This design was run with a modified .lib file in place of the original IHP SG13G2 PDK's. Gate delays, capacitances and power were changed (see the excerpt below), so these are not the results of the original IHP SG13G2. The PDK's .lef, .gds and wire RC files are unchanged.

===== src/rtl/rr_mux_pkg.sv =====
// Shared encodings and helpers for the round-robin / fixed-select channel mux.
package rr_mux_pkg;

    localparam int MODE_FIXED = 0;
    localparam int MODE_RR    = 1;

    // Channel index width; never narrower than one bit so CH=2 still gets a real field.
    function automatic int chan_idx_w(input int ch);
        return (ch <= 2) ? 1 : $clog2(ch);
    endfunction

endpackage


===== src/rtl/rr_arbiter.sv =====
// Rotating-priority search: first requester at or after ptr, wrapping at CH.
// Purely combinational; one-hot grant plus encoded index.
module rr_arbiter #(
    parameter int CH = 4,
    parameter int SW = 2
) (
    input  logic [CH-1:0] req,
    input  logic [SW-1:0] ptr,
    output logic [CH-1:0] gnt,
    output logic [SW-1:0] gnt_idx
);

    // One spare bit so ptr+i cannot overflow before the modulo-CH correction.
    logic [SW:0] cand;
    logic        found;

    always_comb begin
        gnt     = '0;
        gnt_idx = '0;
        found   = 1'b0;
        cand    = '0;
        for (int i = 0; i < CH; i++) begin
            cand = {1'b0, ptr} + (SW+1)'(i);
            if (cand >= (SW+1)'(CH)) begin
                cand = cand - (SW+1)'(CH);
            end
            if (!found && req[cand[SW-1:0]]) begin
                found                = 1'b1;
                gnt[cand[SW-1:0]]    = 1'b1;
                gnt_idx              = cand[SW-1:0];
            end
        end
    end

endmodule


===== src/rtl/rr_mux.sv =====
// CH-to-1 channel mux into a single output register; round-robin or sel-driven grant.
// One cycle accept-to-output; in_ready only when the output slot is empty or draining.
module rr_mux
    import rr_mux_pkg::*;
#(
    parameter int W    = 4,
    parameter int CH   = 4,
    parameter int MODE = MODE_RR,
    parameter int SW   = chan_idx_w(CH)
) (
    input  logic            clk,
    input  logic            rst_n,
    input  logic [CH*W-1:0] in_data,
    input  logic [CH-1:0]   in_valid,
    output logic [CH-1:0]   in_ready,
    input  logic [SW-1:0]   sel,
    output logic [W-1:0]    out_data,
    output logic            out_valid,
    input  logic            out_ready,
    output logic [SW-1:0]   out_ch
);

    logic [CH-1:0] fix_gnt;
    logic [CH-1:0] rr_gnt;
    logic [CH-1:0] gnt;
    logic [SW-1:0] rr_idx;
    logic [SW-1:0] gnt_idx;
    logic          slot_free;
    logic          accept;

    logic [SW-1:0] ptr_q,       ptr_d;
    logic [W-1:0]  out_data_q,  out_data_d;
    logic [SW-1:0] out_ch_q,    out_ch_d;
    logic          out_valid_q, out_valid_d;

    rr_arbiter #(
        .CH (CH),
        .SW (SW)
    ) u_arb (
        .req     (in_valid),
        .ptr     (ptr_q),
        .gnt     (rr_gnt),
        .gnt_idx (rr_idx)
    );

    // Fixed-select grant: an out-of-range sel matches no channel, so nothing is granted.
    always_comb begin
        fix_gnt = '0;
        for (int k = 0; k < CH; k++) begin
            if (sel == SW'(k)) begin
                fix_gnt[k] = in_valid[k];
            end
        end
    end

    assign gnt       = (MODE == MODE_RR) ? rr_gnt : fix_gnt;
    assign gnt_idx   = (MODE == MODE_RR) ? rr_idx : sel;
    assign slot_free = !out_valid_q || out_ready;
    // rst_n gates the handshake so no channel sees a grant while the block is held in reset.
    assign in_ready  = (rst_n && slot_free) ? gnt : '0;
    assign accept    = |in_ready;

    always_comb begin
        out_data_d  = out_data_q;
        out_ch_d    = out_ch_q;
        out_valid_d = out_valid_q;
        ptr_d       = ptr_q;
        for (int k = 0; k < CH; k++) begin
            if (in_ready[k]) begin
                out_data_d = in_data[k*W +: W];
            end
        end
        if (accept) begin
            out_ch_d    = gnt_idx;
            out_valid_d = 1'b1;
            if (MODE == MODE_RR) begin
                ptr_d = (gnt_idx == SW'(CH-1)) ? '0 : gnt_idx + 1'b1;
            end
        end else if (out_ready) begin
            out_valid_d = 1'b0;
        end
    end

    always_ff @(posedge clk or negedge rst_n) begin
        if (!rst_n) begin
            ptr_q       <= '0;
            out_data_q  <= '0;
            out_ch_q    <= '0;
            out_valid_q <= 1'b0;
        end else begin
            ptr_q       <= ptr_d;
            out_data_q  <= out_data_d;
            out_ch_q    <= out_ch_d;
            out_valid_q <= out_valid_d;
        end
    end

    assign out_data  = out_data_q;
    assign out_ch    = out_ch_q;
    assign out_valid = out_valid_q;

endmodule


===== config.mk =====
export PLATFORM = ihp-sg13g2
export DESIGN_NAME = rr_mux
export DESIGN_NICKNAME = d
export VERILOG_FILES = /design/src/rtl/rr_mux_pkg.sv /design/src/rtl/rr_arbiter.sv /design/src/rtl/rr_mux.sv
export SDC_FILE = /design/constraint.sdc
export NUM_CORES = 1
export LEC_CHECK = 0
export BUFFER_PORTS_ARGS = -buffer_cell sg13g2_buf_1
export CORE_AREA = 20 20 83 86
export DETAILED_ROUTE_END_ITERATION = 8
export DIE_AREA = 0 0 103 106
export GPL_TIMING_DRIVEN = 1
export LIB_FILES = /design/modified/sg13g2_stdcell_typ_1p20V_25C.lib
export PLACE_DENSITY_LB_ADDON = 0.1
export SETUP_SLACK_MARGIN = 0.15
export SYNTH_ARGS = -nofsm -noshare
export SYNTH_HDL_FRONTEND = slang
export SYNTH_HIERARCHICAL = 1
export SYNTH_SLANG_ARGS = --single-unit

===== constraint.sdc =====
create_clock -name clk -period 3.1 [get_ports clk]
set_input_delay 0.775 -clock clk [delete_from_list [all_inputs] [get_ports clk]]
set_output_delay 0.775 -clock clk [all_outputs]
set_load 0.005 [all_outputs]

===== ihp-sg13g2_excerpts/config.mk =====
# Some lines of ihp-sg13g2/config.mk
# The design's config.mk overrides what is set with ?=.
export DONT_USE_CELLS += \
sg13g2_lgcp_1 \
sg13g2_sighold \
sg13g2_slgcp_1 \
sg13g2_dfrbp_2
export CORE_MARGIN ?= 17.5
export PLACE_DENSITY ?= 0.65
export MIN_ROUTING_LAYER    ?= Metal2
export MAX_ROUTING_LAYER    ?= Metal5

===== ihp-sg13g2_excerpts/tech.lef =====
# Some lines of ihp-sg13g2/lef/sg13g2_tech.lef
LAYER Metal1
  TYPE ROUTING ;
  DIRECTION HORIZONTAL ;
  PITCH 0.42 ;
  WIDTH 0.16 ;
END Metal1
LAYER Metal2
  TYPE ROUTING ;
  DIRECTION VERTICAL ;
  PITCH 0.48 ;
  WIDTH 0.20 ;
END Metal2
LAYER Metal3
  TYPE ROUTING ;
  DIRECTION HORIZONTAL ;
  PITCH 0.42 ;
  WIDTH 0.20 ;
END Metal3
LAYER Metal4
  TYPE ROUTING ;
  DIRECTION VERTICAL ;
  PITCH 0.48 ;
  WIDTH 0.20 ;
END Metal4
LAYER Metal5
  TYPE ROUTING ;
  DIRECTION HORIZONTAL ;
  PITCH 0.42 ;
  WIDTH 0.20 ;
END Metal5
# Some lines of ihp-sg13g2/lef/sg13g2_stdcell.lef
SITE CoreSite
  CLASS CORE ;
  SIZE 0.48 BY 3.78 ;
END CoreSite

===== ihp-sg13g2_excerpts/setRC.tcl =====
# Some lines of ihp-sg13g2/setRC.tcl
# kohm/um and pF/um, for estimates until the routed wires are extracted.
set_layer_rc -layer Metal2 -resistance 2.53519E-03 -capacitance 1.69121E-04
set_layer_rc -layer Metal3 -resistance 1.54329E-03 -capacitance 1.82832E-04
set_layer_rc -layer Metal4 -resistance 6.31424E-04 -capacitance 1.66454E-04
set_layer_rc -layer Metal5 -resistance 6.84051E-04 -capacitance 8.57431E-05
set_wire_rc -signal -resistance 2.07259E-03 -capacitance 1.73072E-04
set_wire_rc -clock -resistance 2.48603E-03 -capacitance 1.44812E-04

===== ihp-sg13g2_excerpts/modified/cells.lib =====
/* Modified .lib (not the original IHP SG13G2 values) */
/* Excerpt of the modified library that the flow read. Cells: for some kinds of gate, the type with
   the most instances after synthesis (run 1). Some cells of the worst setup path after layout (run
   1) are included. Delay tables are given for some arcs of that path, cut to the rows and columns
   near its slews and loads. Where several tables fit an arc's edges, the slowest sets its delay;
   tables that set no delay on this path are left out. Further tables are examples, with their first
   few index points only. Everything else is left out. */
/* /design/modified/sg13g2_stdcell_typ_1p20V_25C.lib (modified) */
library (sg13g2_stdcell_typ_1p20V_25C) {
  delay_model : table_lookup;
  capacitive_load_unit (1,pf);
  leakage_power_unit : "1pW";
  time_unit : "1ns";
  voltage_unit : "1V";
  nom_voltage : 1.2;
  power_lut_template (POWER_7x7ds1) {
    variable_1 : input_transition_time;
    variable_2 : total_output_net_capacitance;
  }
  lu_table_template (TIMING_DELAY_7x7ds1) {
    variable_1 : input_net_transition;
    variable_2 : total_output_net_capacitance;
  }
  power_lut_template (passive_POWER_7x1ds1) {
    variable_1 : input_transition_time;
  }
  cell (sg13g2_a21oi_1) {
    area : 9.072;
    cell_leakage_power : 83.5682;
    pin (Y) {
      direction : "output";
      function : "!((A1*A2)+B1)";
      internal_power () {
        related_pin : "B1";
        rise_power (POWER_7x7ds1) {
          index_1 ("0.0186, 0.0966");
          index_2 ("0.001, 0.0234");
          values ( \
            "0.0020284, 0.00243311", \
            "0.00197463, 0.00220801" \
          );
        }
      }
    }
    pin (A1) {
      direction : "input";
      capacitance : 0.0029235;
      rise_capacitance : 0.00289634;
      fall_capacitance : 0.00295066;
    }
    pin (A2) {
      direction : "input";
      capacitance : 0.00295801;
      rise_capacitance : 0.00300295;
      fall_capacitance : 0.00291307;
    }
    pin (B1) {
      direction : "input";
      capacitance : 0.00279194;
      rise_capacitance : 0.00286034;
      fall_capacitance : 0.00272356;
    }
  }
  cell (sg13g2_a221oi_1) {
    area : 14.5152;
    pin (Y) {
      direction : "output";
      function : "!((A1*A2)+(B1*B2)+C1)";
      timing () {
        related_pin : "B1";
        timing_sense : negative_unate;
        timing_type : combinational;
        when : "(A1 * !A2 * B2 * !C1)";
        cell_rise (TIMING_DELAY_7x7ds1) {
          index_1 ("0.0186, 0.0966, 0.174");
          index_2 ("0.001, 0.0234, 0.039");
          values ( \
            "0.0687136, 0.213287, 0.312327", \
            "0.0879156, 0.234684, 0.334153", \
            "0.101942, 0.25338, 0.3531" \
          );
        }
      }
    }
    pin (A1) {
      direction : "input";
      capacitance : 0.00287755;
      rise_capacitance : 0.00285301;
      fall_capacitance : 0.00290209;
    }
    pin (A2) {
      direction : "input";
      capacitance : 0.0029124;
      rise_capacitance : 0.00295924;
      fall_capacitance : 0.00286556;
    }
    pin (B1) {
      direction : "input";
      capacitance : 0.00283679;
      rise_capacitance : 0.00282872;
      fall_capacitance : 0.00284486;
    }
    pin (B2) {
      direction : "input";
      capacitance : 0.00292997;
      rise_capacitance : 0.00299269;
      fall_capacitance : 0.00286726;
    }
    pin (C1) {
      direction : "input";
      capacitance : 0.00277022;
      rise_capacitance : 0.00284537;
      fall_capacitance : 0.00269508;
    }
  }
  cell (sg13g2_and2_1) {
    area : 9.072;
    cell_leakage_power : 66.0528;
    pin (X) {
      direction : "output";
      function : "(A*B)";
      timing () {
        related_pin : "A";
        timing_sense : positive_unate;
        timing_type : combinational;
        cell_rise (TIMING_DELAY_7x7ds1) {
          index_1 ("0.0186, 0.0966, 0.174");
          index_2 ("0.001, 0.0234");
          values ( \
            "0.0603307, 0.122925", \
            "0.0896234, 0.153103", \
            "0.108846, 0.173077" \
          );
        }
      }
    }
    pin (A) {
      direction : "input";
      capacitance : 0.00274596;
      rise_capacitance : 0.00274792;
      fall_capacitance : 0.002744;
    }
    pin (B) {
      direction : "input";
      capacitance : 0.00273901;
      rise_capacitance : 0.00279666;
      fall_capacitance : 0.00268136;
    }
  }
  cell (sg13g2_buf_1) {
    area : 7.2576;
    pin (X) {
      direction : "output";
      function : "A";
      timing () {
        related_pin : "A";
        timing_sense : positive_unate;
        timing_type : combinational;
        cell_fall (TIMING_DELAY_7x7ds1) {
          index_1 ("0.0186, 0.0966");
          index_2 ("0.001, 0.0234");
          values ( \
            "0.0679808, 0.139179", \
            "0.110271, 0.183355" \
          );
        }
      }
    }
    pin (A) {
      direction : "input";
      capacitance : 0.00278397;
      rise_capacitance : 0.00282006;
      fall_capacitance : 0.00274788;
    }
  }
  cell (sg13g2_buf_8) {
    area : 23.5872;
    cell_leakage_power : 360.199;
    pin (X) {
      direction : "output";
      function : "A";
    }
    pin (A) {
      direction : "input";
      capacitance : 0.0105359;
      rise_capacitance : 0.0107119;
      fall_capacitance : 0.0103599;
    }
  }
  cell (sg13g2_dfrbpq_1) {
    area : 48.9888;
    cell_leakage_power : 372.677;
    pin (Q) {
      direction : "output";
      function : "IQ";
      timing () {
        related_pin : "CLK";
        timing_sense : non_unate;
        timing_type : rising_edge;
        cell_rise (TIMING_DELAY_7x7ds1) {
          index_1 ("0.0186, 0.0966, 0.174");
          index_2 ("0.001, 0.0234, 0.039");
          values ( \
            "0.146933, 0.208263, 0.24898", \
            "0.18225, 0.24412, 0.284946", \
            "0.206379, 0.268135, 0.308951" \
          );
        }
      }
    }
    pin (CLK) {
      direction : "input";
      capacitance : 0.00285277;
      rise_capacitance : 0.00305843;
      fall_capacitance : 0.00261283;
      internal_power () {
        rise_power (passive_POWER_7x1ds1) {
          index_1 ("0.0186, 0.0966");
          values ( \
            "0.00983165, 0.00948784" \
          );
        }
      }
    }
    pin (D) {
      direction : "input";
      capacitance : 0.00146221;
      rise_capacitance : 0.00145182;
      fall_capacitance : 0.00147261;
    }
    pin (RESET_B) {
      direction : "input";
      capacitance : 0.00523926;
      rise_capacitance : 0.00524949;
      fall_capacitance : 0.00523073;
    }
    ff (IQ,IQN) {
      clear : "RESET_B'";
      clocked_on : "CLK";
      next_state : "D";
    }
  }
  cell (sg13g2_inv_1) {
    area : 5.4432;
    cell_leakage_power : 22.0511;
    pin (Y) {
      direction : "output";
      function : "!(A)";
      timing () {
        related_pin : "A";
        timing_sense : negative_unate;
        timing_type : combinational;
        cell_rise (TIMING_DELAY_7x7ds1) {
          index_1 ("0.0186, 0.0966");
          index_2 ("0.001, 0.0234, 0.039");
          values ( \
            "0.0143953, 0.0594278, 0.0896959", \
            "0.0278834, 0.0891653, 0.120639" \
          );
        }
      }
    }
    pin (A) {
      direction : "input";
      capacitance : 0.00235131;
      rise_capacitance : 0.00239374;
      fall_capacitance : 0.00230888;
    }
  }
  cell (sg13g2_mux2_1) {
    area : 18.144;
    cell_leakage_power : 93.6088;
    pin (X) {
      direction : "output";
      function : "(!S*A0)+(S*A1)";
      timing () {
        related_pin : "A0";
        timing_sense : positive_unate;
        timing_type : combinational;
        cell_rise (TIMING_DELAY_7x7ds1) {
          index_1 ("0.0186, 0.0966, 0.174");
          index_2 ("0.001, 0.0234, 0.039");
          values ( \
            "0.0769849, 0.1458, 0.189055", \
            "0.111591, 0.18073, 0.22408", \
            "0.13514, 0.20515, 0.248638" \
          );
        }
      }
    }
    pin (A0) {
      direction : "input";
      capacitance : 0.00316983;
      rise_capacitance : 0.00321823;
      fall_capacitance : 0.00312141;
    }
    pin (A1) {
      direction : "input";
      capacitance : 0.00328846;
      rise_capacitance : 0.00333667;
      fall_capacitance : 0.00324024;
    }
    pin (S) {
      direction : "input";
      capacitance : 0.00575735;
      rise_capacitance : 0.00581011;
      fall_capacitance : 0.00570459;
    }
  }
  cell (sg13g2_nand2_1) {
    area : 7.2576;
    cell_leakage_power : 45.4975;
    pin (Y) {
      direction : "output";
      function : "!(A*B)";
      timing () {
        related_pin : "B";
        timing_sense : negative_unate;
        timing_type : combinational;
        cell_fall (TIMING_DELAY_7x7ds1) {
          index_1 ("0.0186, 0.0966, 0.174, 0.3294");
          index_2 ("0.001, 0.0234, 0.039");
          values ( \
            "0.0445273, 0.162782, 0.243661", \
            "0.0758119, 0.209626, 0.291501", \
            "0.0939434, 0.249376, 0.335283", \
            "0.117263, 0.314434, 0.411091" \
          );
        }
      }
    }
    pin (A) {
      direction : "input";
      capacitance : 0.00337654;
      rise_capacitance : 0.00342534;
      fall_capacitance : 0.00332774;
    }
    pin (B) {
      direction : "input";
      capacitance : 0.0034844;
      rise_capacitance : 0.00362236;
      fall_capacitance : 0.00334643;
    }
  }
  cell (sg13g2_nand2b_1) {
    area : 9.072;
    pin (Y) {
      direction : "output";
      function : "!(!A_N*B)";
      timing () {
        related_pin : "B";
        timing_sense : negative_unate;
        timing_type : combinational;
        cell_rise (TIMING_DELAY_7x7ds1) {
          index_1 ("0.0186, 0.0966, 0.174");
          index_2 ("0.001, 0.0234");
          values ( \
            "0.033219, 0.114919", \
            "0.0664708, 0.169962", \
            "0.08404, 0.213968" \
          );
        }
      }
    }
    pin (A_N) {
      direction : "input";
      capacitance : 0.00262335;
      rise_capacitance : 0.00265836;
      fall_capacitance : 0.00258834;
    }
    pin (B) {
      direction : "input";
      capacitance : 0.00353968;
      rise_capacitance : 0.00367814;
      fall_capacitance : 0.00340124;
    }
  }
  cell (sg13g2_nor2_1) {
    area : 7.2576;
    cell_leakage_power : 47.2664;
    pin (Y) {
      direction : "output";
      function : "!(A+B)";
      timing () {
        related_pin : "B";
        timing_sense : negative_unate;
        timing_type : combinational;
        cell_rise (TIMING_DELAY_7x7ds1) {
          index_1 ("0.0186, 0.0966, 0.174");
          index_2 ("0.001, 0.0234");
          values ( \
            "0.0450135, 0.213213", \
            "0.0740642, 0.258049", \
            "0.0897562, 0.30029" \
          );
        }
      }
    }
    pin (A) {
      direction : "input";
      capacitance : 0.00285824;
      rise_capacitance : 0.00283145;
      fall_capacitance : 0.00288503;
    }
    pin (B) {
      direction : "input";
      capacitance : 0.00274392;
      rise_capacitance : 0.0028132;
      fall_capacitance : 0.00267462;
    }
  }
  cell (sg13g2_o21ai_1) {
    area : 9.072;
    cell_leakage_power : 50.656;
    pin (Y) {
      direction : "output";
      function : "!((A1+A2)*B1)";
      timing () {
        related_pin : "A1";
        timing_sense : negative_unate;
        timing_type : combinational;
        cell_rise (TIMING_DELAY_7x7ds1) {
          index_1 ("0.0186, 0.0966");
          index_2 ("0.001, 0.0234");
          values ( \
            "0.0675099, 0.225863", \
            "0.0963018, 0.258592" \
          );
        }
      }
      internal_power () {
        related_pin : "B1";
        rise_power (POWER_7x7ds1) {
          index_1 ("0.0186, 0.0966");
          index_2 ("0.001, 0.0234");
          values ( \
            "0.00165709, 0.00215961", \
            "0.00150703, 0.00192866" \
          );
        }
      }
    }
    pin (A1) {
      direction : "input";
      capacitance : 0.00394471;
      rise_capacitance : 0.00405309;
      fall_capacitance : 0.00383634;
    }
    pin (A2) {
      direction : "input";
      capacitance : 0.0039085;
      rise_capacitance : 0.00412722;
      fall_capacitance : 0.00368978;
    }
    pin (B1) {
      direction : "input";
      capacitance : 0.00375527;
      rise_capacitance : 0.00386056;
      fall_capacitance : 0.00364998;
    }
  }
  cell (sg13g2_or2_1) {
    area : 9.072;
    cell_leakage_power : 74.6817;
    pin (X) {
      direction : "output";
      function : "(A+B)";
      timing () {
        related_pin : "A";
        timing_sense : positive_unate;
        timing_type : combinational;
        cell_rise (TIMING_DELAY_7x7ds1) {
          index_1 ("0.0186, 0.0966, 0.174");
          index_2 ("0.001, 0.0234, 0.039");
          values ( \
            "0.0620034, 0.134575, 0.182351", \
            "0.102883, 0.176031, 0.223865", \
            "0.129247, 0.20335, 0.25114" \
          );
        }
      }
    }
    pin (A) {
      direction : "input";
      capacitance : 0.00237;
      rise_capacitance : 0.00236093;
      fall_capacitance : 0.00237906;
    }
    pin (B) {
      direction : "input";
      capacitance : 0.00220524;
      rise_capacitance : 0.002255;
      fall_capacitance : 0.00215546;
    }
  }
  cell (sg13g2_xor2_1) {
    area : 14.5152;
    cell_leakage_power : 120.131;
    pin (X) {
      direction : "output";
      function : "(A^B)";
      timing () {
        related_pin : "A";
        timing_sense : non_unate;
        timing_type : combinational;
        cell_rise (TIMING_DELAY_7x7ds1) {
          index_1 ("0.0186, 0.0966, 0.174");
          index_2 ("0.001, 0.0234, 0.039");
          values ( \
            "0.0581389, 0.18876, 0.278223", \
            "0.0864662, 0.221529, 0.311283", \
            "0.103801, 0.249114, 0.339619" \
          );
        }
      }
    }
    pin (A) {
      direction : "input";
      capacitance : 0.00597508;
      rise_capacitance : 0.0060462;
      fall_capacitance : 0.00590396;
    }
    pin (B) {
      direction : "input";
      capacitance : 0.00534103;
      rise_capacitance : 0.00542544;
      fall_capacitance : 0.00525663;
    }
  }
}

Results with the modified .lib:
### Yosys cells after proc, flatten, opt, wreduce, memory -nomap -nowiden

Cells that the tools add are included.

* flip-flop bits (word level): 9
* bits in latches: 0
* memory bits (writable): 0
* bits in read-only memories: 0
* output and inout port bits: 11
* word-level logic and storage cells: 83
* memories: 0

* add/sub/neg operators: 8
* multiply operators: 0
* div/mod/pow operators: 0
* magnitude comparators: 12
* equality and inequality tests: 1
* shift-type cells: 0
* mux-type cells: 39
* bitwise operators: 3
* reduce and logical (&&, ||, !) cells: 16

Operators by type and width (count)
* 4-bit two-way mux: 9
* 2-bit two-way mux: 9
* 1-bit two-way mux: 13
* 2-bit by 3-bit less-than comparator with 1-bit output, second input constant: 4
* 4-bit bitwise OR: 3
* 3-bit >= comparator, second input constant: 3
* 1-bit binary-select mux with 2-bit select: 4
* 1-bit demux with 2-bit select: 4
* 2-bit by 1-bit >= comparator with 1-bit output, second input constant: 4
* 1-bit logical AND: 8
* 2-bit by 1-bit subtractor with 2-bit output, second input constant: 4
* 2-bit by 2-bit adder with 3-bit output, second input constant: 2
* 1-bit zero test: 4
* 4-bit nonzero test: 1
* 4-bit OR reduction: 1
* 2-bit by 1-bit adder with 3-bit output, second input constant: 1
* 2-bit by 3-bit >= comparator with 1-bit output, second input constant: 1
* 2-bit by 1-bit adder with 2-bit output, second input constant: 1
* 2-bit == test, second input constant: 1
* 2-bit nonzero test: 1
* 1-bit logical OR: 1

### Depth between registers and ports, before layout

Gate-level depths: netlist (run 1).

* depth in word-level cells: 19
* gate-level depth with buffers: 9
* depth with buffers taken out: 7

### Hierarchy

Netlist (run 1), hierarchy kept.

By module, submodules not included
* rr_mux: times used 1, cells each 66, area each 1012.4 sq um, sequential area each 440.9 sq um
* rr_arbiter: times used 1, cells each 34, area each 332.0 sq um, sequential area each 0.0 sq um

### Least setup slack after synthesis (run 1)

No wires, ideal clock.

* path type: input port to output port
* from: input in_valid[2]
* to: output in_ready[3]
* arrival time: 1.431 ns
* slack: 0.894 ns
* cell stages on the path: 4
* path buffers: 0
* cells stage by stage: or2_1 -> a221oi_1 -> nand2_1 -> nor2_1

* word-level cells in the longest chain between the ends: 13
* elaborated cells between the ends (all ways): 25
* those cells by class: 16 x mux; 3 x bitwise; 6 x reduce/logical

Ends and longest elaborated chain
* start: declaration: line rr_mux.sv:14 `input logic [CH-1:0] in_valid,`
* 1-bit binary-select mux with 2-bit select: line rr_arbiter.sv:27 `if (!found && req[cand[SW-1:0]]) begin`
* 1-bit two-way mux (not written as such): line rr_arbiter.sv:27
* 1-bit two-way mux: line rr_arbiter.sv:27
* 1-bit zero test: line rr_arbiter.sv:27
* 1-bit logical AND: line rr_arbiter.sv:27
* 1-bit two-way mux: line rr_arbiter.sv:27
* 1-bit zero test: line rr_arbiter.sv:27
* 1-bit logical AND: line rr_arbiter.sv:27
* 1-bit two-way mux: line rr_arbiter.sv:27
* 1-bit zero test: line rr_arbiter.sv:27
* 1-bit logical AND: line rr_arbiter.sv:27
* 4-bit two-way mux (*): line rr_arbiter.sv:27
* named net gnt[3]: line rr_mux.sv:25 `logic [CH-1:0] gnt;`
* 4-bit two-way mux (*): line rr_mux.sv:60 `assign in_ready = (rst_n && slot_free) ? gnt : '0;`
* end: declaration: line rr_mux.sv:15 `output logic [CH-1:0] in_ready,`

Mark *: on every way through the listed nets, which the timed path passes. The rest lies on a longest branch. The select of a mux whose other input is x is not followed.

### Final worst setup path (run 1)

* from: input in_valid[0]
* to: output in_ready[3]

Same word-level chain as after synthesis.

### Cells and area after synthesis (run 1), for the excerpt's cell types

Cells by type
* inv_1: count 12, area of all instances 65.3 sq um
* a21oi_1: count 10, area of all instances 90.7 sq um
* o21ai_1: count 10, area of all instances 90.7 sq um
* dfrbpq_1: count 9, area of all instances 440.9 sq um
* nand2_1: count 8, area of all instances 58.1 sq um
* nor2_1: count 7, area of all instances 50.8 sq um
* nand2b_1: count 5, area of all instances 45.4 sq um
* mux2_1: count 4, area of all instances 72.6 sq um
* a221oi_1: count 3, area of all instances 43.5 sq um
* or2_1: count 3, area of all instances 27.2 sq um
* and2_1: count 2, area of all instances 18.1 sq um
* buf_8: count 1, area of all instances 23.6 sq um
* xor2_1: count 1, area of all instances 14.5 sq um
* types not in the excerpt (14): count 25, area of all instances 303.0 sq um
* all cells: count 100, area of all instances 1344.4 sq um

### Slew, load and delay along the final worst setup path (run 1)

Loads are pin plus wire capacitance. Wire resistance can move a delay away from a plain table lookup.

* path type: input port to output port
* input arrival: 0.7750 ns

Arc by arc
* buf_1: timing arc A -> X, transitions fall -> fall, wire delay to the input 0.0000 ns, input slew 0.0001 ns, fanout 6, load 0.0229 pF, cell delay 0.1271 ns
* nand2b_1: timing arc B -> Y, transitions fall -> rise, wire delay to the input 0.0002 ns, input slew 0.1003 ns, fanout 2, load 0.0098 pF, cell delay 0.1086 ns
* nand2_1: timing arc B -> Y, transitions rise -> fall, wire delay to the input 0.0001 ns, input slew 0.0835 ns, fanout 1, load 0.0056 pF, cell delay 0.0977 ns
* a221oi_1: timing arc B1 -> Y, transitions fall -> rise, wire delay to the input 0.0001 ns, input slew 0.0643 ns, fanout 2, load 0.0112 pF, cell delay 0.1464 ns
* nand2_1: timing arc B -> Y, transitions rise -> fall, wire delay to the input 0.0002 ns, input slew 0.1449 ns, fanout 4, load 0.0177 pF, cell delay 0.1968 ns
* nor2_1: timing arc B -> Y, transitions fall -> rise, wire delay to the input 0.0001 ns, input slew 0.1562 ns, fanout 1, load 0.0034 pF, cell delay 0.1078 ns
* buf_1: timing arc A -> X, transitions rise -> rise, wire delay to the input 0.0000 ns, input slew 0.0902 ns, fanout 1, load 0.0071 pF, cell delay 0.1266 ns

* arrival time: 1.6866 ns
* required time: 2.3250 ns
* slack: 0.6384 ns

Results with the modified .lib:
==> run metrics, run 1 <==
outcome=finished, final reports clean; number of max-fanout violations in the final report=0; worst stage delay on the critical path=approximately 0.2 ns; cell with the largest stage delay on the worst path=sg13g2_nand2_1; clock latency on the worst-skew pair=0.22 ns; Required @ worst endpoint=2.32 ns; maximum resistive drop on vdd=1.591 mV; initial core utilization=0.3562; most used standard cell by instance count after synthesis=sg13g2_inv_1; DP Wirelength=about 2700 microns; reg2reg path depth=8; number of clock buffers inserted by TritonCTS=3; number of port buffers=33; Worst setup EP type=output port; number of buffers on the longest clock path=2; CP startpoint kind=input port; Multi-input gate area=between 800 and 900 sq um; CTS Sinks=9; share of the clock period used by the worst path=0.7941; final setup violation count=0; achievable clock frequency=0.4062 GHz; clock transition at the register clock pins on the worst setup and hold paths after CTS=~0.060 ns; diode insertion count for antenna repair=0; root cell of the clock tree=sg13g2_buf_2; routed wirelength normalized by instance count=between 20 and 25 microns; number of fill cells=255; post-synth top area share=0.3279; crit-path cells=buf_1, nand2b_1, nand2_1, a221oi_1, nand2_1, nor2_1, buf_1; Vert. Die Dim=106 microns; Unique masters post-synth=27; Relative slew margins=0.8823; predominant post-synthesis flop cell=sg13g2_dfrbpq_1; antenna violations before repair=0; vias in the first global route=roughly 850; Remaining DRCs=0; Worst Skew=approximately 0.012 ns; core area=3774 sq um; number of iterations in the first detailed-routing pass=4; share of post-route cells with drive strength above 1=0.09353; antenna violation net count after detailed routing=0; setup repair after global routing missed its margin=no; Post CTS Setup Buffer Count=0; Crit path arrival time=1.69 ns; post-synthesis register bit count=9; die span in x=103 microns; final hold vios=0; leading cell types by total area after synthesis=sg13g2_dfrbpq_1, sg13g2_a21oi_1, sg13g2_o21ai_1; GR Util All Layers=0.04306; DRT Wirelength=3129 microns; leakage=72.92 nW; number of nets in the layout=roughly 170; CTS tree=built; cell area power density=321.2 nW/um^2; top cells by count, synth=sg13g2_inv_1, sg13g2_a21oi_1, sg13g2_o21ai_1; maximum number of pins on one net before global-route repair=9; io pins=36; Slew Limit Fails=0; cts repair resizes=0; routed vias/inst=5.604; Yosys warning count=4; Synthesized Nets=125; cell area after technology mapping=roughly 1300 sq um; Period minus WS final=about 2.5 ns; path class of the lowest-slack min-delay path=register to register; Max FO, Critical Path=6; sequential area share after synthesis=0.3279; number of maximum-capacitance constraint violations=0; overall power of the completed layout=just over 500 uW; startpoint-to-endpoint class of the critical path=input port to output port; global-route wire length before repair=5169 microns; top cell type by total area after synthesis=sg13g2_dfrbpq_1; std cell rows=16; post-synthesis area per instance=13.44 sq um; transition time of the tightest slew-check pin=~0.30 ns; area of all sequential standard cells=~440 sq um; Die Footprint=10920 sq um; area delta synth->final=20.24%; grt total ovfl=0; number of cells produced by synthesis=100; final weighted congestion in routability-driven placement=approximately 0.56; total number of vias=779; count of cells along the worst hold path=1; number of buffers inserted by hold repair at cts=0; maximum level of the CTS H-tree=1; well tap count=0; accumulated negative setup slack=0 ns; DRC violation total after the first TritonRoute iteration=32
[critical path: cells and delay by family]
family	cells	cell delay, ns
buffers and inverters	2	0.26
AO/OA/AOI/OAI	1	0.15
AND/OR/NAND/NOR	4	0.52
[power by group]
part / internal, mW / switching (mW)
Sequential: 0.211 / 0.0300
Clock: 0.0197 / 0.0261
Combinational: 0.107 / 0.125
[metal layers]
metal,up-vias,track usage,wire length (microns)
Metal5,-,0,0
Metal4,0,0,32
Metal3,8,0.07077,1443
Metal2,339,0.1067,1652
Metal1,432,-,-
[worst paths after layout]
path                            slack [ns]           to   startpoint
worst max-delay path                  0.64  in_ready[3]  in_valid[0]
min in group asynchronous             0.87  out_data[0]        rst_n
worst min register to register        0.28  out_data[2]  out_data[2]
worst max register to register        1.52  out_data[2]     ptr_q[1]
max in group asynchronous             1.71     ptr_q[0]        rst_n
worst min-delay path                  0.28  out_data[2]  out_data[2]
[stage by stage]
| step | cell area (sq um) | util | hold WS, ns | setup WS, ns | cells |
|---|---|---|---|---|---|
| after floorplan | 1344 | - | 0.2570 | 0.8942 | 100 |
| after global placement | 1580 | 0.4188 | 0.2611 | 0.6472 | 135 |
| after detailed placement | 1580 | 0.4188 | 0.2623 | 0.6374 | 135 |
| after CTS | 1617 | 0.4284 | 0.2799 | 0.6338 | 139 |
| after global routing | 1617 | 0.4284 | 0.2935 | 0.5110 | 139 |
| final | 1617 | 0.4284 | 0.2756 | 0.6384 | 139 |
[cells in the final DEF (no fill, tap or decap), types with 2 or more instances in the layout]
cell type	n
sg13g2_buf_1	37
sg13g2_nor2b_1	2
sg13g2_a21oi_2	2
sg13g2_nand4_1	3
sg13g2_buf_2	4
sg13g2_or2_1	3
sg13g2_mux2_1	4
sg13g2_nor3_2	3
sg13g2_a21oi_1	10
sg13g2_a21o_1	6
sg13g2_and2_1	2
sg13g2_nand2_1	8
sg13g2_o21ai_1	10
sg13g2_inv_1	12
sg13g2_dfrbpq_1	9
sg13g2_a221oi_1	3
sg13g2_nor2_1	7
sg13g2_nand2b_1	5
[sequential cells by signal, summed over array words and instances (netlist names)]
signal	count
out_data	4
ptr_q	2
out_ch	2
out_valid	1
[layout make-up]
type,count,area share
inverters,12,0.04040
repair buffers,37,0.1661
clock buffers,4,0.02245
multi-input cells,77,0.4983
flip-flops and latches,9,0.2727
[cells by family after synthesis]
family,synth area share
simple gates,0.2807
compound gates,0.2537
buf+inv,0.07288
flops,0.3279
mux,0.05398
xor+xnor,0.01080
No activity file was read; power rests on OpenSTA's default activity.
==> inputs of run 2 (changes only) <==
==> constraint.sdc (replaced) <==
create_clock -name clk -period 2.22 [get_ports clk]
set_input_delay 0.555 -clock clk [delete_from_list [all_inputs] [get_ports clk]]
set_output_delay 0.555 -clock clk [all_outputs]
set_load 0.005 [all_outputs]
Results with the modified .lib:
==> run metrics, run 2 (synthesis results as in run 1) <==
outcome=finished, final reports clean; number of buffers on the longest clock path=2 (unchanged); Max FO, Critical Path=6 (unchanged); total length of routed Metal3 wires=1489 microns (+3.2%); number of port buffers=33 (unchanged); Required @ worst endpoint=1.66 ns (-0.66 ns); GR Util All Layers=0.04171 (-0.001349); switching power=256.5 uW (+42%); Die Footprint=10920 sq um (unchanged); well tap count=0 (unchanged); clock latency on the worst-skew pair=0.22 ns (about the same); root cell of the clock tree=sg13g2_buf_2; Worst Skew=0.009593 ns (-0.002856 ns); Worst setup EP type=output port; CTS tree=built; final hold vios=0 (unchanged); path class of the lowest-slack min-delay path=register to register; std cell rows=16 (unchanged); number of maximum-capacitance constraint violations=0 (unchanged); CTS Sinks=9 (unchanged); maximum resistive drop on vdd=1.237 mV (-22%); die span in x=103 microns (unchanged); routed wirelength normalized by instance count=22.31 microns (-0.90%); global-route wire length before repair=5047 microns (-2.4%); core area=3774 sq um (unchanged); sum of Metal4 wire segment lengths after detailed routing=1 microns (-97%); initial core utilization=0.3562 (unchanged); leakage=74.24 nW (+1.8%); final weighted congestion in routability-driven placement=0.5569 (-0.18%); number of iterations in the first detailed-routing pass=4 (unchanged); Post CTS Setup Buffer Count=0 (unchanged); routed vias/inst=5.550 (-0.97%); DRC violation total after the first TritonRoute iteration=38 (+19%); number of nets in the layout=166 (+0.61%); achievable clock frequency=0.5052 GHz; area delta synth->final=21.05%; transition time of the tightest slew-check pin=0.2888 ns (-0.006351 ns); Relative slew margins=0.8848 (+0.002533); DRT Wirelength=3123 microns (-0.19%); Metal2 wire length=1632 microns (-1.2%); Design Area, Final=1628 sq um (+0.67%); share of post-route cells with drive strength above 1=0.1000 (+0.006475); antenna violation net count after detailed routing=0 (unchanged); Remaining DRCs=0 (unchanged); placed standard-cell area=1588 sq um (+0.46%); share of the clock period used by the worst path=0.8917; antenna violations before repair=0 (unchanged); Cell Int Power=473.2 uW (+40%); share of total power consumed by net switching=0.3514 (+0.003186); leading cell type in the layout, fill and taps excluded=sg13g2_buf_1; accumulated negative setup slack=0 ns (unchanged); number of buffers inserted by hold repair at cts=0 (unchanged); number of max-fanout violations in the final report=0 (unchanged); CP startpoint kind=input port; grt total ovfl=0 (unchanged); clock transition at the register clock pins on the worst setup and hold paths after CTS=0.07 ns (about the same); maximum number of pins on one net before global-route repair=9 (unchanged); maximum level of the CTS H-tree=1 (unchanged); cell area power density=448.4 nW/um^2 (+40%); io pins=36 (unchanged); number of clock buffers inserted by TritonCTS=3 (unchanged); Period minus WS final=about 2 ns; vias in the first global route=844 (-0.47%); total number of vias=777 (-0.26%); part of the total power dissipated in the clock network=0.088 (about the same); Crit path arrival time=1.42 ns (-0.27 ns); commonest non-fill, non-tap cells in the layout=sg13g2_buf_1, sg13g2_inv_1, sg13g2_a21oi_1, sg13g2_o21ai_1, sg13g2_dfrbpq_1; setup repair after global routing missed its margin=no; Slew Limit Fails=0 (unchanged); relative contribution of combinational cells to total power=0.455 (+0.008); Vert. Die Dim=106 microns (unchanged); DP Wirelength=2692 microns (about the same); sequential group share of total power=0.456 (-0.008); final setup violation count=0 (unchanged); flip-flop count of the largest register after layout=4 (unchanged); diode insertion count for antenna repair=0 (unchanged); startpoint-to-endpoint class of the critical path=input port to output port
==> run 2: cell count changes in the layout (fill, tap and decap cells not counted), sizes merged <==
| cell | change |
|---|---|
| buf | +1 |
==> run 2: layer usage <==
layer   vias to the layer above  share of wire  GRT usage
Metal4                        0        0.00032          0
Metal3                        2           0.48    0.06682
Metal2                      345           0.52     0.1057
Metal1                      430              -          -
Metal5                        -              0          0
==> run 2: power groups by stage <==
stage / sequential, mW / clock [mW] / combinational [mW]
detailed placement: 0.339 / 0 / 0.336
finish: 0.333 / 0.0644 / 0.332
CTS: 0.335 / 0.0682 / 0.338
floorplan: 0.331 / 0 / 0.255
global placement: 0.340 / 0 / 0.332
global route: 0.342 / 0.0744 / 0.376
==> run 2: area by class of cell <==
cell class                 count  area, sq um
clock buffer                   4        36.29
fill                         243         2146
inverter                      12        65.32
multi-input combinational     77        809.2
sequential                     9        440.9
timing repair buffer          38        275.8
==> run 2: repair_timing <==
action | 4_1_cts | 5_1_grt
hold endpoints to repair | 0 | 0
resized for setup | 0 | 1
endpoints found under the setup margin | 0 | 1
==> run 2: worst max-delay path, cell delays in order <==
cell	delay [ns]
sg13g2_buf_1	0.13
sg13g2_nand2b_1	0.10
sg13g2_nand2_1	0.09
sg13g2_a221oi_1	0.16
sg13g2_nand2_2	0.15
sg13g2_nor2_1	0.11
sg13g2_buf_1	0.13
==> run 2: final timing paths <==
| kind | end | start | slack (ns) | depth (start not counted) |
|---|---|---|---|---|
| setup / recovery | in_ready[3] | in_valid[0] | 0.24 | 7 |
| hold / removal | out_data[2] | out_data[2] | 0.28 | 1 |
| setup reg to reg | out_data[2] | ptr_q[1] | 0.66 | 8 |
| hold reg to reg | out_data[2] | out_data[2] | 0.28 | 1 |
| max in group asynchronous | ptr_q[0] | rst_n | 1.04 | 3 |
| min in group asynchronous | out_data[0] | rst_n | 0.69 | 1 |
==> run 2: stage by stage <==
step	utilization	setup WS, ns	cells	hold WS [ns]	total power, mW
3_3_place_gp	0.4207	0.2024	136	0.2612	0.6720
3_5_place_dp	0.4207	0.1967	136	0.2608	0.6754
2_1_floorplan	-	0.4542	100	0.2570	0.5861
4_1_cts	0.4303	0.1917	140	0.2798	0.7409
6_report	0.4313	0.2405	140	0.2758	0.7298
5_1_grt	0.4313	0.1671	140	0.2875	0.7920
==> inputs of run 3 (changes only) <==
--- a/config.mk
+++ b/config.mk
@@ -15,5 +15,4 @@
 export SETUP_SLACK_MARGIN = 0.15
 export SYNTH_ARGS = -nofsm -noshare
 export SYNTH_HDL_FRONTEND = slang
-export SYNTH_HIERARCHICAL = 1
 export SYNTH_SLANG_ARGS = --single-unit
Results with the modified .lib:
==> run metrics, run 3 <==
outcome=finished, final reports clean; GR Util All Layers=0.04547 (+0.003757); number of maximum-capacitance constraint violations=0 (unchanged); global-route wire length before repair=5385 microns (+6.7%); die span in x=103 microns (unchanged); number of max-fanout violations in the final report=0 (unchanged); number of iterations in the first detailed-routing pass=4 (unchanged); crit-path cells=buf_1, nor3_1, a221oi_1, nor2b_2, nor2b_1, buf_1; number of clock buffers inserted by TritonCTS=3 (unchanged); final hold vios=0 (unchanged); leading cell types by total area after synthesis=sg13g2_dfrbpq_1, sg13g2_a21o_1, sg13g2_a221oi_1; Required @ worst endpoint=1.66 ns (about the same); Hold Path Origin=out_data[3]; CTS tree=built; leakage=74.35 nW (+0.15%); number of nets in the layout=163 (-1.8%); top cell type by total area after synthesis=sg13g2_dfrbpq_1; total number of vias=778 (+0.13%); predominant post-synthesis flop cell=sg13g2_dfrbpq_1; flip-flop count of the largest register after layout=4 (unchanged); sequential area share after synthesis=0.3352 (+0.007238); number of buffers on the longest clock path=2 (unchanged); vias in the first global route=837 (-0.83%); Relative slew margins=0.9092 (+0.02438); post-synthesis area per instance=14.14 sq um (+5.2%); maximum number of pins on one net before global-route repair=9 (unchanged); number of buffers inserted by hold repair at cts=0 (unchanged); routed vias/inst=5.679 (+2.3%); maximum level of the CTS H-tree=1 (unchanged); DP Wirelength=2801 microns (+4.1%); Unique masters post-synth=25 (-7.4%); Worst setup EP type=output port; area delta synth->final=22.34%; Vert. Die Dim=106 microns (unchanged); CTS Sinks=9 (unchanged); multiplexer share of the synthesized area=0.02897 (-0.02502); Remaining DRCs=0 (unchanged); Die Footprint=10920 sq um (unchanged); complex-gate fraction of the synthesized area=0.2883 (+0.03457); share of the clock period used by the worst path=0.8747 (-0.01692); clock latency on the worst-skew pair=0.22 ns (about the same); dominant combinational cell family by area after synthesis=compound AO/OA/AOI/OAI gates; top cells by count, synth=sg13g2_inv_1, sg13g2_a21o_1, sg13g2_dfrbpq_1; Simple-Gate Fraction of Synth Area=0.2469 (-0.03381); antenna violation net count after detailed routing=0 (unchanged); maximum resistive drop on vdd=1.449 mV (+17%); post-synthesis register bit count=9 (unchanged); Slew Limit Fails=0 (unchanged); Worst Hold Slack=0.2639 ns (-0.01189 ns); number of port buffers=33 (unchanged); achievable clock frequency=0.5150 GHz (+1.9%); std cell rows=16 (unchanged); core area=3774 sq um (unchanged); Crit path arrival time=1.39 ns (-0.03 ns); Critical Path Source=in_valid[0]; Synthesized Nets=118 (-5.6%); root cell of the clock tree=sg13g2_buf_2; sum of Metal4 wire segment lengths after detailed routing=65 microns (+6400%); Worst Skew=0.008821 ns (-0.0007725 ns); leading cell type in the layout, fill and taps excluded=sg13g2_buf_1; number of cells produced by synthesis=93 (-7.0%); cell area after technology mapping=1315 sq um (-2.2%); DRC violation total after the first TritonRoute iteration=30 (-21%); final weighted congestion in routability-driven placement=0.5314 (-4.6%); share of post-route cells with drive strength above 1=0.1022 (+0.002190); grt total ovfl=0 (unchanged); worst stage delay on the critical path=0.18 ns (+0.02 ns); startpoint-to-endpoint class of the critical path=input port to output port; cell area power density=305.9 nW/um^2 (-32%); post-synth top area share=0.3352 (+0.007238); area of all sequential standard cells=440.9 sq um (unchanged); highest metal layer used by the detailed router=Metal4; XOR/XNOR Fraction of Synth Area=0 (-0.01080); setup repair after global routing missed its margin=no; Yosys warning count=1 (-3); transition time of the tightest slew-check pin=0.2277 ns (-0.06113 ns); commonest non-fill, non-tap cells in the layout=sg13g2_buf_1, sg13g2_inv_1, sg13g2_a21o_1; Period minus WS final=1.942 ns (-0.03757 ns); accumulated negative setup slack=0 ns (unchanged); Post CTS Setup Buffer Count=0 (unchanged); number of fill cells=252 (+3.7%); Max FO, Critical Path=7 (+1); diode insertion count for antenna repair=0 (unchanged); initial core utilization=0.3486 (-0.007692); FF-to-FF Start=ptr_q[1]; routed wirelength normalized by instance count=24.76 microns (+11%); cell repeated most along the worst path=sg13g2_buf_1; path class of the lowest-slack min-delay path=register to register; cell with the largest stage delay on the worst path=sg13g2_nor2b_1; clock transition at the register clock pins on the worst setup and hold paths after CTS=0.07 ns (about the same); antenna violations before repair=0 (unchanged); total length of routed Metal3 wires=1353 microns (-9.1%); Multi-input gate area=749.3 sq um (-7.4%); overall power of the completed layout=492.3 uW (-33%); io pins=36 (unchanged); CP startpoint kind=input port; well tap count=0 (unchanged); final setup violation count=0 (unchanged); Metal2 wire length=1972 microns (+21%); most used standard cell by instance count after synthesis=sg13g2_inv_1; DRT Wirelength=3392 microns (+8.6%)
-- run 3: cell types whose count changed in the layout (fill, tap and decap cells not counted), sizes merged, moves of 3 or more --
| cell | delta |
|---|---|
| a21oi | -6 |
| a21o | +5 |
| buf | +5 |
| nand2 | -5 |
| nor3 | +5 |
| a221oi | +4 |
| nor2 | -4 |
| and2 | +3 |
| nand2b | -3 |
| nand4 | -3 |
-- run 3: path summary, 6_finish.rpt --
path | end | cells after the start | slack [ns]
max | in_ready[2] | 6 | 0.28
min | out_data[3] | 2 | 0.26
max reg2reg | out_data[0] | 7 | 0.90
min reg2reg | out_data[3] | 2 | 0.26
max in group asynchronous | ptr_q[0] | 3 | 1.09
min in group asynchronous | out_data[1] | 2 | 0.80
-- run 3: what timing repair did --
action | 4_1_cts | 5_1_grt
endpoints found under the hold margin | 0 | 0
resized for setup | 0 | 1
setup endpoints to repair | 0 | 1
-- run 3: cells by family (layout without fill, tap and decap cells) --
group / after synthesis / count (layout)
and+or+nand+nor: 33 / 33
DFF: 9 / 9
AOI/OAI and AO/OA: 33 / 33
muxes: 2 / 2
buffers and inverters: 16 / 60
-- run 3: critical path: cells and delay by family --
kind	cells	cell delay, ns
buffers and inverters	2	0.29
and+or+nand+nor	3	0.49
AOI/OAI and AO/OA	1	0.05
-- run 3: layout make-up --
| class | instances | share of cell area |
|---|---|---|
| Timing Repair Buffer | 43 | 0.1939 |
| Clock buffer | 4 | 0.02255 |
| Multi-Input combinational cell | 68 | 0.4656 |
| Sequential cell | 9 | 0.2740 |
| Inverter | 13 | 0.04397 |
-- run 3: metrics by stage --
stage / std cells / utilization / cell area [sq um] / setup slack (ns)
6_report: 137 / 0.4264 / 1609 / 0.2781
5_1_grt: 137 / 0.4264 / 1609 / 0.1902
4_1_cts: 137 / 0.4245 / 1602 / 0.2500
3_5_place_dp: 133 / 0.4149 / 1566 / 0.2553
3_3_place_gp: 133 / 0.4149 / 1566 / 0.2554
2_1_floorplan: 93 / - / 1315 / 0.5609
-- run 3: power breakdown --
part	internal, mW	switching, mW	total (mW)
clock network	0.0276	0.0379	0.0656
registers	0.241	0.0205	0.262
logic	0.0748	0.0903	0.165
total	0.343	0.149	0.492
-- run 3: routing by layer --
metal	track usage	up-vias
Metal2	0.1241	342
Metal5	0	-
Metal3	0.06517	11
Metal1	-	425
Metal4	0.001839	0
